--- config.mk ---
export PLATFORM = ihp-sg13g2
export DESIGN_NAME = bert_run_ctrl_flat
export DESIGN_NICKNAME = d
export VERILOG_FILES = /design/src/rtl/bert_pkg.sv /design/src/rtl/bert_run_ctrl_if.sv /design/src/rtl/bert_run_ctrl_sat_accum.sv /design/src/rtl/bert_run_ctrl.sv /design/src/flat_wrapper.sv
export SDC_FILE = /design/constraint.sdc
export NUM_CORES = 1
export LEC_CHECK = 0
export ABC_AREA = 0
export BUFFER_PORTS_ARGS = -buffer_cell sg13g2_buf_2
export CORE_ASPECT_RATIO = 1.5
export CORE_MARGIN = 20
export CORE_UTILIZATION = 61
export DETAILED_ROUTE_END_ITERATION = 7
export PLACE_DENSITY = 0.82
export SLEW_MARGIN = 20
export SYNTH_ARGS = -nofsm -noshare
export SYNTH_HDL_FRONTEND = slang
export SYNTH_SLANG_ARGS = --single-unit
--- constraint.sdc ---
create_clock -name clk -period 5.2 [get_ports clk]
set_input_delay 0.78 -clock clk [delete_from_list [all_inputs] [get_ports clk]]
set_output_delay 0.78 -clock clk [all_outputs]
set_load 0.01 [all_outputs]
--- src/rtl/bert_pkg.sv ---
// Shared types and constants for the BERT run sequencer.
package bert_pkg;

   localparam int ERR_W_DEF = 32;

   typedef enum logic [2:0] {
      ST_IDLE       = 3'd0,
      ST_RESET_EXT  = 3'd1,
      ST_WAIT_ALIGN = 3'd2,
      ST_SETTLE     = 3'd3,
      ST_MEASURE    = 3'd4,
      ST_DONE       = 3'd5
   } state_e;

   localparam logic [1:0] FAIL_NONE    = 2'd0;
   localparam logic [1:0] FAIL_TIMEOUT = 2'd1;
   localparam logic [1:0] FAIL_LOCK    = 2'd2;
   localparam logic [1:0] FAIL_ABORT   = 2'd3;

endpackage

--- src/rtl/bert_run_ctrl_if.sv ---
// Control/status bundle between the run sequencer and its host/extractor.
interface bert_run_ctrl_if
   import bert_pkg::*;
#(
   parameter int ERR_W = ERR_W_DEF
);
   logic             start;
   logic             abort;
   logic [31:0]      window_len;
   logic [23:0]      align_timeout;
   logic [3:0]       max_retries;
   logic             aligned;
   logic [9:0]       align_addr;
   logic [6:0]       error_count_in;
   logic             ext_reset;
   logic             busy;
   logic             done;
   logic             pass;
   logic [1:0]       fail_code;
   logic [2:0]       state;
   logic [3:0]       retry_count;
   logic [7:0]       lock_lost_count;
   logic [9:0]       captured_addr;
   logic [ERR_W-1:0] cycles_run;
   logic [ERR_W-1:0] err_total;

   modport master (
      output start, abort, window_len, align_timeout, max_retries,
             aligned, align_addr, error_count_in,
      input  ext_reset, busy, done, pass, fail_code, state, retry_count,
             lock_lost_count, captured_addr, cycles_run, err_total
   );

   modport slave (
      input  start, abort, window_len, align_timeout, max_retries,
             aligned, align_addr, error_count_in,
      output ext_reset, busy, done, pass, fail_code, state, retry_count,
             lock_lost_count, captured_addr, cycles_run, err_total
   );
endinterface

--- src/rtl/bert_run_ctrl_sat_accum.sv ---
// Saturating accumulator register with synchronous clear and enable.
module sat_accum #(
   parameter int W = 8
) (
   input  logic         clk,
   input  logic         reset,
   input  logic         clr_i,
   input  logic         en_i,
   input  logic [W-1:0] addend_i,
   output logic [W-1:0] q_o
);
   logic [W-1:0] acc_q;
   logic [W:0]   sum_d;

   assign sum_d = {1'b0, acc_q} + {1'b0, addend_i};
   assign q_o   = acc_q;

   always_ff @(posedge clk) begin
      if (reset || clr_i) begin
         acc_q <= '0;
      end else if (en_i) begin
         acc_q <= sum_d[W] ? '1 : sum_d[W-1:0];
      end
   end
endmodule

--- src/rtl/bert_run_ctrl.sv ---
// Run sequencer: extractor reset, alignment wait, settle, BER window, retry.
//   state      | meaning
//   IDLE       | never run since reset
//   RESET_EXT  | extractor held in reset for RST_CYCLES
//   WAIT_ALIGN | waiting for aligned, optional timeout
//   SETTLE     | aligned, errors ignored for SETTLE_CYCLES
//   MEASURE    | accumulating errors over the window
//   DONE       | result valid
module bert_run_ctrl
   import bert_pkg::*;
#(
   parameter int RST_CYCLES    = 8,
   parameter int SETTLE_CYCLES = 16,
   parameter int ERR_W         = ERR_W_DEF
) (
   input  logic           clk,
   input  logic           reset,
   bert_run_ctrl_if.slave bus
);
   localparam int TMR_MAX = (RST_CYCLES > SETTLE_CYCLES) ? RST_CYCLES : SETTLE_CYCLES;
   localparam int TMR_W   = $clog2(TMR_MAX + 1);
   localparam logic [TMR_W-1:0] TMR_RST    = TMR_W'(RST_CYCLES - 1);
   localparam logic [TMR_W-1:0] TMR_SETTLE = TMR_W'(SETTLE_CYCLES - 1);
   localparam int CW = (ERR_W > 32) ? ERR_W : 32;

   state_e           state_q;
   logic [TMR_W-1:0] tmr_q;
   logic [23:0]      wait_q, tmo_q;
   logic [31:0]      win_q;
   logic [3:0]       max_q, retry_q;
   logic [ERR_W-1:0] cycles_q;
   logic [9:0]       addr_q;
   logic             ext_reset_q, busy_q, done_q, pass_q;
   logic [1:0]       fail_q;
   logic [ERR_W-1:0] err_total;
   logic [7:0]       lock_lost;

   logic       active, start_ok, abort_ok, retry_req, win_done, err_en, lock_en;
   logic [1:0] retry_cause;

   assign active   = (state_q != ST_IDLE) && (state_q != ST_DONE);
   assign start_ok = bus.start && !active;
   assign abort_ok = bus.abort && active;
   assign err_en   = (state_q == ST_MEASURE) && bus.aligned && !abort_ok;
   assign lock_en  = (state_q == ST_MEASURE) && !bus.aligned && !abort_ok;
   // Compare in a width that holds both the window and the run counter.
   assign win_done = (CW'(cycles_q) + CW'(1)) == CW'(win_q);

   always_comb begin
      retry_req   = 1'b0;
      retry_cause = FAIL_NONE;
      case (state_q)
         ST_WAIT_ALIGN: begin
            if (!bus.aligned && (tmo_q != 24'd0) && ((wait_q + 24'd1) == tmo_q)) begin
               retry_req   = 1'b1;
               retry_cause = FAIL_TIMEOUT;
            end
         end
         ST_SETTLE, ST_MEASURE: begin
            if (!bus.aligned) begin
               retry_req   = 1'b1;
               retry_cause = FAIL_LOCK;
            end
         end
         default: ;
      endcase
   end

   always_ff @(posedge clk) begin
      if (reset) begin
         state_q     <= ST_IDLE;
         ext_reset_q <= 1'b0;
         busy_q      <= 1'b0;
         done_q      <= 1'b0;
         pass_q      <= 1'b0;
         fail_q      <= FAIL_NONE;
         tmr_q       <= '0;
         wait_q      <= '0;
         tmo_q       <= '0;
         win_q       <= '0;
         max_q       <= '0;
         retry_q     <= '0;
         cycles_q    <= '0;
         addr_q      <= '0;
      end else if (abort_ok) begin
         state_q     <= ST_DONE;
         ext_reset_q <= 1'b0;
         busy_q      <= 1'b0;
         done_q      <= 1'b1;
         pass_q      <= 1'b0;
         fail_q      <= FAIL_ABORT;
      end else if (retry_req) begin
         if (retry_q < max_q) begin
            retry_q     <= retry_q + 4'd1;
            state_q     <= ST_RESET_EXT;
            ext_reset_q <= 1'b1;
            tmr_q       <= TMR_RST;
            wait_q      <= '0;
         end else begin
            state_q <= ST_DONE;
            busy_q  <= 1'b0;
            done_q  <= 1'b1;
            pass_q  <= 1'b0;
            fail_q  <= retry_cause;
         end
      end else begin
         case (state_q)
            ST_IDLE, ST_DONE: begin
               if (bus.start) begin
                  state_q     <= ST_RESET_EXT;
                  ext_reset_q <= 1'b1;
                  tmr_q       <= TMR_RST;
                  wait_q      <= '0;
                  busy_q      <= 1'b1;
                  done_q      <= 1'b0;
                  pass_q      <= 1'b0;
                  fail_q      <= FAIL_NONE;
                  win_q       <= (bus.window_len == 32'd0) ? 32'd1 : bus.window_len;
                  tmo_q       <= bus.align_timeout;
                  max_q       <= bus.max_retries;
                  retry_q     <= '0;
                  cycles_q    <= '0;
               end
            end
            ST_RESET_EXT: begin
               if (tmr_q == '0) begin
                  state_q     <= ST_WAIT_ALIGN;
                  ext_reset_q <= 1'b0;
                  wait_q      <= '0;
               end else begin
                  tmr_q <= tmr_q - 1'b1;
               end
            end
            ST_WAIT_ALIGN: begin
               if (bus.aligned) begin
                  state_q <= ST_SETTLE;
                  tmr_q   <= TMR_SETTLE;
               end else begin
                  wait_q <= wait_q + 24'd1;
               end
            end
            ST_SETTLE: begin
               if (tmr_q == '0) begin
                  state_q <= ST_MEASURE;
                  addr_q  <= bus.align_addr;
               end else begin
                  tmr_q <= tmr_q - 1'b1;
               end
            end
            ST_MEASURE: begin
               cycles_q <= cycles_q + 1'b1;
               if (win_done) begin
                  state_q <= ST_DONE;
                  busy_q  <= 1'b0;
                  done_q  <= 1'b1;
                  // Saturating add of non-negative terms is zero only if both are zero.
                  pass_q  <= (err_total == '0) && (bus.error_count_in == 7'd0);
                  fail_q  <= FAIL_NONE;
               end
            end
            default: state_q <= ST_IDLE;
         endcase
      end
   end

   sat_accum #(.W(ERR_W)) u_err_acc (
      .clk      (clk),
      .reset    (reset),
      .clr_i    (start_ok),
      .en_i     (err_en),
      .addend_i (ERR_W'(bus.error_count_in)),
      .q_o      (err_total)
   );

   sat_accum #(.W(8)) u_lock_acc (
      .clk      (clk),
      .reset    (reset),
      .clr_i    (start_ok),
      .en_i     (lock_en),
      .addend_i (8'd1),
      .q_o      (lock_lost)
   );

   assign bus.ext_reset       = ext_reset_q;
   assign bus.busy            = busy_q;
   assign bus.done            = done_q;
   assign bus.pass            = pass_q;
   assign bus.fail_code       = fail_q;
   assign bus.state           = state_q;
   assign bus.retry_count     = retry_q;
   assign bus.lock_lost_count = lock_lost;
   assign bus.captured_addr   = addr_q;
   assign bus.cycles_run      = cycles_q;
   assign bus.err_total       = err_total;
endmodule

--- src/flat_wrapper.sv ---
// flat-port wrapper written by rule: the top's interface ports become plain ports
module bert_run_ctrl_flat import bert_pkg::*;
#(
   parameter int RST_CYCLES    = 8,
   parameter int SETTLE_CYCLES = 16,
   parameter int ERR_W         = ERR_W_DEF
)
  (clk, reset, bus_start, bus_abort, bus_window_len, bus_align_timeout, bus_max_retries, bus_aligned, bus_align_addr, bus_error_count_in, bus_ext_reset, bus_busy, bus_done, bus_pass, bus_fail_code, bus_state, bus_retry_count, bus_lock_lost_count, bus_captured_addr, bus_cycles_run, bus_err_total);
  bert_run_ctrl_if #(.ERR_W(ERR_W)) bus_i ();
  input  logic clk;
  input  logic reset;
  input wire logic [$bits(bus_i.start)-1:0] bus_start;
  input wire logic [$bits(bus_i.abort)-1:0] bus_abort;
  input wire logic [$bits(bus_i.window_len)-1:0] bus_window_len;
  input wire logic [$bits(bus_i.align_timeout)-1:0] bus_align_timeout;
  input wire logic [$bits(bus_i.max_retries)-1:0] bus_max_retries;
  input wire logic [$bits(bus_i.aligned)-1:0] bus_aligned;
  input wire logic [$bits(bus_i.align_addr)-1:0] bus_align_addr;
  input wire logic [$bits(bus_i.error_count_in)-1:0] bus_error_count_in;
  output wire logic [$bits(bus_i.ext_reset)-1:0] bus_ext_reset;
  output wire logic [$bits(bus_i.busy)-1:0] bus_busy;
  output wire logic [$bits(bus_i.done)-1:0] bus_done;
  output wire logic [$bits(bus_i.pass)-1:0] bus_pass;
  output wire logic [$bits(bus_i.fail_code)-1:0] bus_fail_code;
  output wire logic [$bits(bus_i.state)-1:0] bus_state;
  output wire logic [$bits(bus_i.retry_count)-1:0] bus_retry_count;
  output wire logic [$bits(bus_i.lock_lost_count)-1:0] bus_lock_lost_count;
  output wire logic [$bits(bus_i.captured_addr)-1:0] bus_captured_addr;
  output wire logic [$bits(bus_i.cycles_run)-1:0] bus_cycles_run;
  output wire logic [$bits(bus_i.err_total)-1:0] bus_err_total;
  assign bus_i.start = bus_start;
  assign bus_i.abort = bus_abort;
  assign bus_i.window_len = bus_window_len;
  assign bus_i.align_timeout = bus_align_timeout;
  assign bus_i.max_retries = bus_max_retries;
  assign bus_i.aligned = bus_aligned;
  assign bus_i.align_addr = bus_align_addr;
  assign bus_i.error_count_in = bus_error_count_in;
  assign bus_ext_reset = bus_i.ext_reset;
  assign bus_busy = bus_i.busy;
  assign bus_done = bus_i.done;
  assign bus_pass = bus_i.pass;
  assign bus_fail_code = bus_i.fail_code;
  assign bus_state = bus_i.state;
  assign bus_retry_count = bus_i.retry_count;
  assign bus_lock_lost_count = bus_i.lock_lost_count;
  assign bus_captured_addr = bus_i.captured_addr;
  assign bus_cycles_run = bus_i.cycles_run;
  assign bus_err_total = bus_i.err_total;
  bert_run_ctrl #(.RST_CYCLES(RST_CYCLES), .SETTLE_CYCLES(SETTLE_CYCLES), .ERR_W(ERR_W)) u_core (.clk(clk), .reset(reset), .bus(bus_i));
endmodule
==> results by group, run 1 <==
Routing
  – Routed vias: 11,900
  – Drt first pass iters: 5
  – Post-route ant nets: 0
  – Initial drt markers: 799
  – Routed wire length: 49.1 mm
  – Avg WL per Cell: 26.1 um
  – Residual DRC: 0
  – Drt via density: 6.31

Setup path
  – FF-to-FF End: u_core.wait_q[13]$_SDFFE_PP0P_
  – Reg2Reg Launch Point: u_core.wait_q[2]$_SDFFE_PP0P_
  – Slowest cell on crit path: nor3_1
  – Max FO, Critical Path: 8
  – Critical Path Sink Type: flip-flop
  – Startpoint Class: flip-flop
  – R2R depth: 13
  – Flop2flop setup slack: 2.39 ns
  – Critical path cell sequence: buf_1 > nand4_1 > nor3_1 > buf_1 > nand2_1 > mux2_1 > nand4_1 > nor3_2 > buf_1 > nor3_2 > buf_1 > a22oi_1 > o21ai_1
  – CP Class: reg2reg
  – Crit path largest cell delay: 0.31 ns
  – CP arrival: 3.06 ns
  – Critical Path RT: 5.44 ns
  – Crit path top cell by count: buf_1

Yosys
  – Mux cell area share after synthesis: 0.0126
  – Post-synthesis sequential area ratio: 0.415
  – Synth unique cells: 37
  – Simple-Gate Fraction of Synth Area: 0.291
  – Largest family of logic cells by synthesized area: simple AND/OR/NAND/NOR gates
  – Top post-synthesis cells by area: dfrbpq_1 (41%), nand2_1 (6.8%), a21oi_1 (6.6%)
  – Area leader, netlist: dfrbpq_1
  – Syn Area/Cell: 14.3 sq um
  – Yosys warns: 1
  – Main synth FF type: dfrbpq_1
  – Area share of the largest cell type after synthesis: 0.415
  – Mapped Cells: 1,516
  – Synth cell count leaders: nand2_1 (204), dfrbpq_1 (184), a21oi_1 (159)
  – Synthesized area: 21,700 sq um
  – #FFs+latches synth: 184
  – Most frequent cell after synthesis: nand2_1
  – XOR/XNOR Fraction of Synth Area: 0.0474
  – Post-synthesis compound-gate area fraction: 0.149

Floorplan
  – Core area: 34,800 sq um
  – Die Y: 271 um
  – Overall die area: 52,600 sq um
  – Die width: 194 um
  – Initial core utilization: 0.624
  – Row count: 60
  – Tap Cells: 0
  – I/O Pins: 177

Power
  – LEAKAGE: 711 nW
  – PD cells: 194 nW/um^2
  – Peak supply drop: 5010 uV

CTS
  – Worst-skew pair later-pin latency: 0.37 ns
  – Num CTS Buffers: 49
  – TritonCTS clock tree: built
  – CTS H-Tree Depth: 5
  – CTS root buffer: buf_8
  – Clk slew on worst S/H paths: 0.03 ns
  – Sink Count: 184
  – Resized Gates After CTS: 0
  – Max clock buf depth: 3
  – Post-CTS Repair Setup Buffers: 0
  – CTS hold repair buffers: 0

STA
  – Max-fanout violation count: 1
  – Final hold vios: 0
  – Fmax: 0.355 GHz
  – Unrepaired setup endpoints after global routing: false
  – Hold_ws: 0.292 ns
  – Period utilisation layout: 0.541
  – Setup-failing EPs final: 0
  – Least-Margin Pin Slew: 0.616 ns
  – Skew final: 0.00691 ns
  – Minimum clock period: 2.81 ns
  – Relative slew slack: 0.754
  – Max Slew Vio Count: 0
  – Setup_tns: 0 ns

GRT
  – GRT Metal3 Usage: 0.167
  – Largest net degree at the start of global routing: 17
  – First-pass GRT wire length: 75.7 mm
  – Vias in the first global route: 11,100
  – Overall routing resource usage: 0.124
  – GRT Metal4 Usage: 0.0110
  – Initial antenna violation count: 0
  – Remaining global-route overflow: 0
  – Metal2 usage: 0.335
  – Global route hottest layer: Metal2

Layout
  – Area growth syn-to-layout: 17.1%
  – Antenna Cells: 0
  – NumNets Final: 1,959
  – Share of layout cells above drive strength 1: 0.128
  – Fill cells: 1,684

Hold path
  – Worst hold stages: 2
  – Hold Startpoint: u_core.tmr_q[4]$_SDFFE_PP0P_
  – WHS Endpoint: u_core.tmr_q[4]$_SDFFE_PP0P_
  – Worst hold path type: reg2reg

Placed design
  – Dpl hpwl: 38.9 mm
  – Gpl congestion: 0.545
  – IO buf count: 176

Outcome
  – Status: finished with violations
  – Failing checks: fanout limit

Job
  – Max-capacitance violation count: 0
placed cells by master (no fill, tap or decap), types with 15 or more instances in the layout:
cell type / netlist / layout
and3_1: 23 / 23
a22oi_1: 34 / 34
xor2_1: 21 / 21
a221oi_1: 27 / 27
tiehi: 1 / 184
nand2b_1: 15 / 15
buf_1: 91 / 92
and2_1: 41 / 41
nor2b_1: 29 / 29
nand3_1: 60 / 60
a21oi_1: 159 / 159
nor3_1: 63 / 63
nand2_1: 204 / 204
nand4_1: 50 / 50
buf_2: 22 / 176
dfrbpq_1: 184 / 184
buf_16: 3 / 16
o21ai_1: 95 / 95
xnor2_1: 50 / 50
nor2_1: 106 / 106
buf_8: 7 / 33
nor4_1: 37 / 37
inv_1: 80 / 88
flip-flops by register name, summed over array words and instances, names as in the netlist, 2 cells and up:
register                  cells
u_core.bus.cycles_run        32
u_core.u_err_acc.q_o         32
u_core.win_q                 32
u_core.tmo_q                 24
u_core.wait_q                24
u_core.bus.captured_addr     10
u_core.u_lock_acc.q_o         8
u_core.tmr_q                  5
u_core.bus.retry_count        4
u_core.max_q                  4
u_core.bus.state              3
u_core.bus.fail_code          2
power breakdown:
part / total [mW] / internal (mW) / switching (mW)
clock network: 1.38 / 0.918 / 0.458
registers: 2.29 / 2.18 / 0.116
logic: 1.26 / 0.441 / 0.823
metal layers:
layer,vias to the layer above,routed length [um]
Metal1,5935,-
Metal2,5421,26400
Metal3,518,19100
Metal4,6,3620
Metal5,-,30
worst max-delay path by stage:
stage / startpoint / endpoint / slack [ns] / cells past startpoint
after global routing: u_core.wait_q[2]$_SDFFE_PP0P_ / u_core.wait_q[16]$_SDFFE_PP0P_ / 2.26 / 12
after global placement: bus_aligned / u_core.bus.pass$_SDFFE_PP0P_ / 2.50 / 11
after detailed placement: bus_aligned / u_core.wait_q[19]$_SDFFE_PP0P_ / 2.39 / 11
final: u_core.wait_q[2]$_SDFFE_PP0P_ / u_core.wait_q[13]$_SDFFE_PP0P_ / 2.39 / 13
after floorplan: bus_aligned / u_core.wait_q[10]$_SDFFE_PP0P_ / 2.92 / 12
after CTS: u_core.wait_q[2]$_SDFFE_PP0P_ / u_core.wait_q[13]$_SDFFE_PP0P_ / 2.45 / 12
final cells by class:
type,instances,area (sq um),area share
clock inverter,8,43.5,0.00171
tie,184,1340,0.0525
inverter,80,435,0.0171
timing repair buffer,268,2260,0.0890
sequential,184,9010,0.354
multi-input combinational,1110,10900,0.426
clock buffer,49,1500,0.0591
kinds of logic (layout without fill, tap and decap cells):
family                    Yosys count  after routing
and+or+nand+nor                   696            696
AOI/OAI and AO/OA                 328            328
DFF                               184            184
buffers and inverters             221            405
other                               1            184
muxes                              15             15
xor gates and xnor gates           71             71
critical path, delay by kind of cell, from the launching register on:
kind | cells | cell delay (ns)
mux | 1 | 0.18
simple gates | 6 | 1.31
buf+inv | 4 | 0.77
compound gates | 2 | 0.21
flops | 1 | 0.21
per-stage QoR:
stage                     power (mW)  instances  instance area [sq um]  utilization  setup WS, ns
after detailed placement        3.55       1826                  23900        0.686          2.39
after floorplan                 3.20       1699                  23100            -          2.92
after global placement          3.53       1826                  23900        0.686          2.50
after CTS                       4.93       1883                  25400        0.731          2.45
after global routing            5.16       1883                  25400        0.731          2.26
final                           4.93       1883                  25400        0.731          2.39
No activity file was read; power rests on OpenSTA's default activity.
==> inputs of run 2 (changes only) <==
--- a/config.mk
+++ b/config.mk
@@ -9,9 +9,9 @@
 export BUFFER_PORTS_ARGS = -buffer_cell sg13g2_buf_2
 export CORE_ASPECT_RATIO = 1.5
 export CORE_MARGIN = 20
-export CORE_UTILIZATION = 61
+export CORE_UTILIZATION = 53
 export DETAILED_ROUTE_END_ITERATION = 7
-export PLACE_DENSITY = 0.82
+export PLACE_DENSITY = 0.75
 export SLEW_MARGIN = 20
 export SYNTH_ARGS = -nofsm -noshare
 export SYNTH_HDL_FRONTEND = slang
==> constraint.sdc (replaced) <==
create_clock -name clk -period 2.28 [get_ports clk]
set_input_delay 0.342 -clock clk [delete_from_list [all_inputs] [get_ports clk]]
set_output_delay 0.342 -clock clk [all_outputs]
set_load 0.01 [all_outputs]
==> run 2 against run 1 <==
  * The run still ends with fanout limit unresolved
  * Core utilization decreased by 7.0 points
  * Clock skew decreased by 0.0013 ns
  * Register-to-register slack got worse by 2.3 ns
  * Global-route usage decreased by 1.0 points
  * Setup slack got worse by 2.3 ns
  * Via count increased by 3.2%
  * Combinational power increased by 150%
  * Die area increased by 12%
  * Fmax increased by 31%
  * Final area increased by 3.7%
  * Flip-flop and latch count unchanged
  * Clock-buffer cell count unchanged
==> results by group, run 2 (synthesis results as in run 1) <==
Routing
  – Drt first pass iters: 5 (unchanged)
  – WL Metal2: 27.4 mm (+4.0%)
  – Residual DRC: 0 (unchanged)
  – Metal4 WL post-DR: 4.31 mm (+19%)
  – Routed vias: 12,300 (+3.2%)
  – Post-route ant nets: 0 (unchanged)
  – Initial drt markers: 929 (+16%)
  – Routed wire length: 51.2 mm (+4.2%)
  – Metal3 WL: 19.5 mm (+1.8%)
  – Avg WL per Cell: 25.8 um (-1.0%)
  – Drt via density: 6.19 (-2.0%)

STA
  – Setup_tns: 0 ns (unchanged)
  – PnR worst setup slack: 0.135 ns (-2.25 ns)
  – Final hold vios: 0 (unchanged)
  – Max-fanout violation count: 1 (unchanged)
  – Period utilisation layout: 0.941 (+0.399)
  – Fmax: 0.466 GHz (+31%)
  – Skew final: 0.00557 ns (-0.00134 ns)
  – Relative slew slack: 0.880 (+0.125)
  – Unrepaired setup endpoints after global routing: true
  – Least-Margin Pin Slew: 0.302 ns (-0.314 ns)
  – Setup-failing EPs final: 0 (unchanged)
  – Minimum clock period: 2.14 ns (-0.670 ns)
  – Max Slew Vio Count: 0 (unchanged)

CTS
  – CTS hold repair buffers: 0 (unchanged)
  – CTS H-Tree Depth: 5 (unchanged)
  – Clk slew on worst S/H paths: 0.03 ns (about the same)
  – TritonCTS clock tree: built
  – Worst-skew pair later-pin latency: 0.38 ns (about the same)
  – Num CTS Buffers: 49 (unchanged)
  – CTS root buffer: buf_8
  – Sink Count: 184 (unchanged)
  – Max clock buf depth: 3 (unchanged)

Layout
  – Fill cells: 2,156 (+28%)
  – Multi-input logic area: 10,900 sq um (+0.35%)
  – FF/Latch Area: 9020 sq um (about the same)
  – NumNets Final: 2,058 (+5.1%)
  – Most common cell after layout, fill and taps aside: nand2_1
  – Post-layout util: 0.660 (-0.0702)
  – Area growth syn-to-layout: 21.4%
  – Share of layout cells above drive strength 1: 0.143 (+0.0153)
  – Most frequent cells in the layout: nand2_1 (203), buf_2 (197), tiehi (184)
  – Antenna Cells: 0 (unchanged)

Setup path
  – CP arrival: 2.41 ns (-0.65 ns)
  – Max FO, Critical Path: 7 (-1)
  – Worst Setup SP: u_core.bus.cycles_run[6]$_SDFFE_PP0P_
  – Critical Path RT: 2.54 ns (-2.90 ns)
  – CP Class: reg2reg
  – Critical Path Sink Type: flip-flop
  – Startpoint Class: flip-flop
  – Reg2Reg Launch Point: u_core.bus.cycles_run[6]$_SDFFE_PP0P_

Placed design
  – Gpl congestion: 0.537 (-1.5%)
  – Place WS: 0.0292 ns (-2.36 ns)
  – Dpl hpwl: 41.4 mm (+6.4%)
  – IO buf count: 176 (unchanged)

Floorplan
  – Tap Cells: 0 (unchanged)
  – I/O Pins: 177 (unchanged)
  – Core area: 39,900 sq um (+15%)
  – Overall die area: 59,100 sq um (+12%)
  – Die Y: 288 um (+6.2%)
  – Initial core utilization: 0.544 (-0.0798)
  – Row count: 64 (+6.7%)
  – Die width: 205 um (+5.8%)

GRT
  – Vias in the first global route: 11,600 (+3.7%)
  – GRT Metal4 Usage: 0.00926 (-0.00176)
  – Global route hottest layer: Metal2
  – Overall routing resource usage: 0.114 (-0.0103)
  – Remaining global-route overflow: 0 (unchanged)
  – First-pass GRT wire length: 78.5 mm (+3.8%)
  – Largest net degree at the start of global routing: 17 (unchanged)
  – Initial antenna violation count: 0 (unchanged)
  – GRT Metal3 Usage: 0.152 (-0.0158)
  – Metal2 usage: 0.312 (-0.0231)

Power
  – LEAKAGE: 962 nW (+35%)
  – PD cells: 436 nW/um^2 (+130%)
  – Peak supply drop: 9460 uV (+89%)
  – Tot Pwr: 11.5 mW (+130%)

Outcome
  – Failing checks: fanout limit
  – Status: finished with violations

Hold path
  – Worst hold path type: in2reg
  – Hold Startpoint: bus_align_timeout[5]

Job
  – Max-capacitance violation count: 0 (unchanged)
run 2: cell types whose count changed in the layout (fill, tap and decap cells not counted), sizes merged:
cell / delta
buf: +99
run 2: path summary, 6_finish.rpt:
kind,endpoint,slack [ns],cells after the start
worst max-delay path,u_core.bus.pass$_SDFFE_PP0P_,0.14,12
worst min-delay path,u_core.tmo_q[5]$_SDFFE_PP0P_,0.14,3
worst min register to register,u_core.tmr_q[4]$_SDFFE_PP0P_,0.27,2
worst max register to register,u_core.bus.pass$_SDFFE_PP0P_,0.14,12
run 2: metrics by stage:
| stage | hold slack (ns) | std cells | instance area (sq um) |
|---|---|---|---|
| 3_3_place_gp | 0.261 | 1914 | 24700 |
| 3_5_place_dp | 0.264 | 1914 | 24700 |
| 4_1_cts | 0.107 | 1971 | 26200 |
| 2_1_floorplan | 0.249 | 1699 | 23100 |
| 5_1_grt | 0.0918 | 1982 | 26400 |
| 6_report | 0.136 | 1982 | 26400 |
run 2: layout make-up:
class	instances	share of cell area
multi-input combinational	1110	0.413
sequential	184	0.342
inverter	80	0.0165
clock inverter	8	0.00165
timing repair buffer	367	0.119
tie	184	0.0506
clock buffer	49	0.0570
run 2: critical path, cell delays in order (launching register included):
cell,delay (ns)
dfrbpq_1,0.25
nand4_1,0.18
buf_1,0.17
nor3_1,0.17
buf_1,0.14
xnor2_1,0.10
nor2_1,0.10
nand4_1,0.15
nor4_2,0.16
and4_1,0.24
a221oi_1,0.11
buf_4,0.11
mux2_1,0.13
run 2: metal layers:
layer | share of wire | up-vias
Metal5 | 0.000078 | -
Metal3 | 0.38 | 563
Metal4 | 0.084 | 2
Metal1 | - | 6157
Metal2 | 0.54 | 5538
run 2: power breakdown:
group / internal [mW] / total (mW) / switching (mW)
registers: 4.96 / 5.22 / 0.258
clock network: 2.09 / 3.16 / 1.06
logic: 1.23 / 3.14 / 1.91
total: 8.28 / 11.5 / 3.23
run 2: timing repair:
item,CTS,global route
endpoints found under the setup margin,0,39
gates resized for setup,0,14
setup buffers,0,11
==> inputs of run 3 (changes only) <==
==> constraint.sdc (replaced) <==
create_clock -name clk -period 2.28 [get_ports clk]
set_input_delay 0.456 -clock clk [delete_from_list [all_inputs] [get_ports clk]]
set_output_delay 0.456 -clock clk [all_outputs]
set_load 0.01 [all_outputs]
==> run 3 against run 2 <==
  * The run still ends with fanout limit unresolved
  * Wire length is 2.9% higher
  * Final area is 0.16% higher
  * Combinational power hardly changed
  * Global-route usage is 0.34 points higher
  * Sequential share of layout area is 0.068 points lower
  * Worst hold slack better by 0.10 ns
  * First-iteration DRC count is 15% higher
==> results by group, run 3 (synthesis results as in run 1) <==
Power
  – Peak supply drop: 25,700 uV (+170%)
  – Tot Pwr: 11.5 mW (about the same)
  – LEAKAGE: 973 nW (+1.1%)
  – PD cells: 436 nW/um^2 (-0.22%)

CTS
  – Worst-skew pair later-pin latency: 0.38 ns (about the same)
  – Sink Count: 184 (unchanged)
  – Num CTS Buffers: 49 (unchanged)
  – CTS H-Tree Depth: 5 (unchanged)
  – Max clock buf depth: 3 (unchanged)
  – Clk slew on worst S/H paths: 0.03 ns (about the same)
  – CTS root buffer: buf_8
  – CTS hold repair buffers: 0 (unchanged)
  – TritonCTS clock tree: built

Setup path
  – Critical path cell sequence: nand4_1 > buf_2 > buf_2 > nor4_2 > o21ai_1 > a22oi_1 > nand4_1 > buf_2 > nor3_2 > buf_2 > nor3_2 > buf_2 > buf_2 > a22oi_1 > o21ai_1
  – CP Class: reg2reg
  – Crit path largest cell delay: 0.24 ns (about the same)
  – CP arrival: 2.41 ns (about the same)
  – Critical Path RT: 2.55 ns (about the same)
  – Crit path max-delay family: simple AND/OR/NAND/NOR gates
  – Critical Path Sink Type: flip-flop
  – Startpoint Class: flip-flop
  – Max FO, Critical Path: 6 (-1)
  – Slowest cell on crit path: nor4_2
  – Worst path buffer plus inverter count: 6 (+3)
  – Crit path top cell by count: buf_2

GRT
  – Largest net degree at the start of global routing: 17 (unchanged)
  – First-pass GRT wire length: 80.3 mm (+2.3%)
  – Overall routing resource usage: 0.117 (+0.00336)
  – Initial antenna violation count: 0 (unchanged)
  – Vias in the first global route: 11,500 (-0.42%)
  – Remaining global-route overflow: 0 (unchanged)

Routing
  – Post-route ant nets: 0 (unchanged)
  – Avg WL per Cell: 26.6 um (+2.8%)
  – Drt first pass iters: 5 (unchanged)
  – Drt via density: 6.23 (+0.74%)
  – WL Metal2: 28.9 mm (+5.3%)
  – Residual DRC: 0 (unchanged)
  – Metal3 WL: 19.9 mm (+2.0%)
  – Initial drt markers: 1,065 (+15%)
  – Routed wire length: 52.7 mm (+2.9%)
  – Metal4 WL post-DR: 3.94 mm (-8.6%)
  – Routed vias: 12,400 (+0.89%)

STA
  – Final hold vios: 0 (unchanged)
  – Fmax: 0.465 GHz (-0.22%)
  – Setup-failing EPs final: 0 (unchanged)
  – Least-Margin Pin Slew: 0.298 ns (-0.00358 ns)
  – Skew final: 0.0132 ns (+0.00763 ns)
  – Relative slew slack: 0.881 (+0.00143)
  – Setup_tns: 0 ns (unchanged)
  – PnR worst setup slack: 0.130 ns (-0.00470 ns)
  – Max-fanout violation count: 1 (unchanged)
  – Minimum clock period: 2.15 ns (+0.00470 ns)
  – Max Slew Vio Count: 0 (unchanged)
  – Period utilisation layout: 0.943 (+0.00206)

Layout
  – Post-layout util: 0.661 (+0.00105)
  – Area growth syn-to-layout: 21.6%
  – Share of layout cells above drive strength 1: 0.145 (+0.00129)
  – Antenna Cells: 0 (unchanged)
  – NumNets Final: 2,061 (+0.15%)
  – Non-Filler Instances: 1,985 (+0.15%)
  – Most frequent cells in the layout: nand2_1 (203), buf_2 (198), dfrbpq_1 (184), tiehi (184), a21oi_1 (159)
  – Most common cell after layout, fill and taps aside: nand2_1

Floorplan
  – Tap Cells: 0 (unchanged)
  – Row count: 64 (unchanged)
  – Die Y: 288 um (unchanged)
  – Overall die area: 59,100 sq um (unchanged)
  – Core area: 39,900 sq um (unchanged)
  – Die width: 205 um (unchanged)
  – I/O Pins: 177 (unchanged)
  – Initial core utilization: 0.544 (unchanged)

Hold path
  – Worst hold path type: in2reg

Placed design
  – Place WS: 0.0251 ns (-0.00408 ns)
  – Gpl congestion: 0.536 (-0.20%)
  – IO buf count: 176 (unchanged)
  – Dpl hpwl: 41.9 mm (+1.2%)
  – Dpl cells: 1,918 (+0.21%)

Outcome
  – Status: finished with violations
  – Failing checks: fanout limit

Job
  – Max-capacitance violation count: 0 (unchanged)
[run 3: worst register-to-register path: cells and delay by family (launching register included)]
kind | cells | stage delay [ns]
buf+inv | 6 | 0.70
compound gates | 4 | 0.43
flops | 1 | 0.19
simple gates | 5 | 0.73
[run 3: final timing paths]
path                                      start                        endpoint  slack (ns)  cells after the start
hold / removal             bus_align_timeout[4]    u_core.tmo_q[4]$_SDFFE_PP0P_        0.24                      3
setup reg to reg  u_core.wait_q[2]$_SDFFE_PP0P_  u_core.wait_q[16]$_SDFFE_PP0P_        0.13                     15
setup / recovery  u_core.wait_q[2]$_SDFFE_PP0P_  u_core.wait_q[16]$_SDFFE_PP0P_        0.13                     15
hold reg to reg    u_core.tmr_q[4]$_SDFFE_PP0P_    u_core.tmr_q[4]$_SDFFE_PP0P_        0.28                      2
[run 3: final cells by class]
type / instances / area [sq um]
multi-input cells: 1110 / 10900
clock buffers: 49 / 1500
tie cells: 184 / 1340
flip-flops and latches: 184 / 9010
inverters: 80 / 435
fillers: 2087 / 13500
repair buffers: 370 / 3170
clock inverters: 8 / 43.5
[run 3: metrics by stage]
step | hold WS, ns | instance area (sq um)
after floorplan | 0.249 | 23100
after global placement | 0.259 | 24700
after detailed placement | 0.276 | 24700
after CTS | 0.223 | 26200
after global routing | 0.198 | 26400
final | 0.241 | 26400
[run 3: repair_timing]
item | 4_1_cts | 5_1_grt
setup endpoints to repair | 0 | 35
gates resized for setup | 0 | 15
hold endpoints to repair | 0 | 0
setup buffers | 0 | 10
[run 3: layer usage]
metal   track usage  part of all wire  vias up
Metal4       0.0101             0.075        6
Metal3        0.151              0.38      576
Metal5            0           0.00055        -
Metal1            -                 -     6167
Metal2        0.326              0.55     5620
[run 3: report_power, final]
group / switching, mW / internal (mW) / total (mW)
clock: 1.06 / 2.09 / 3.15
sequential: 0.267 / 4.96 / 5.23
combinational: 1.94 / 1.19 / 3.12
total: 3.26 / 8.24 / 11.5
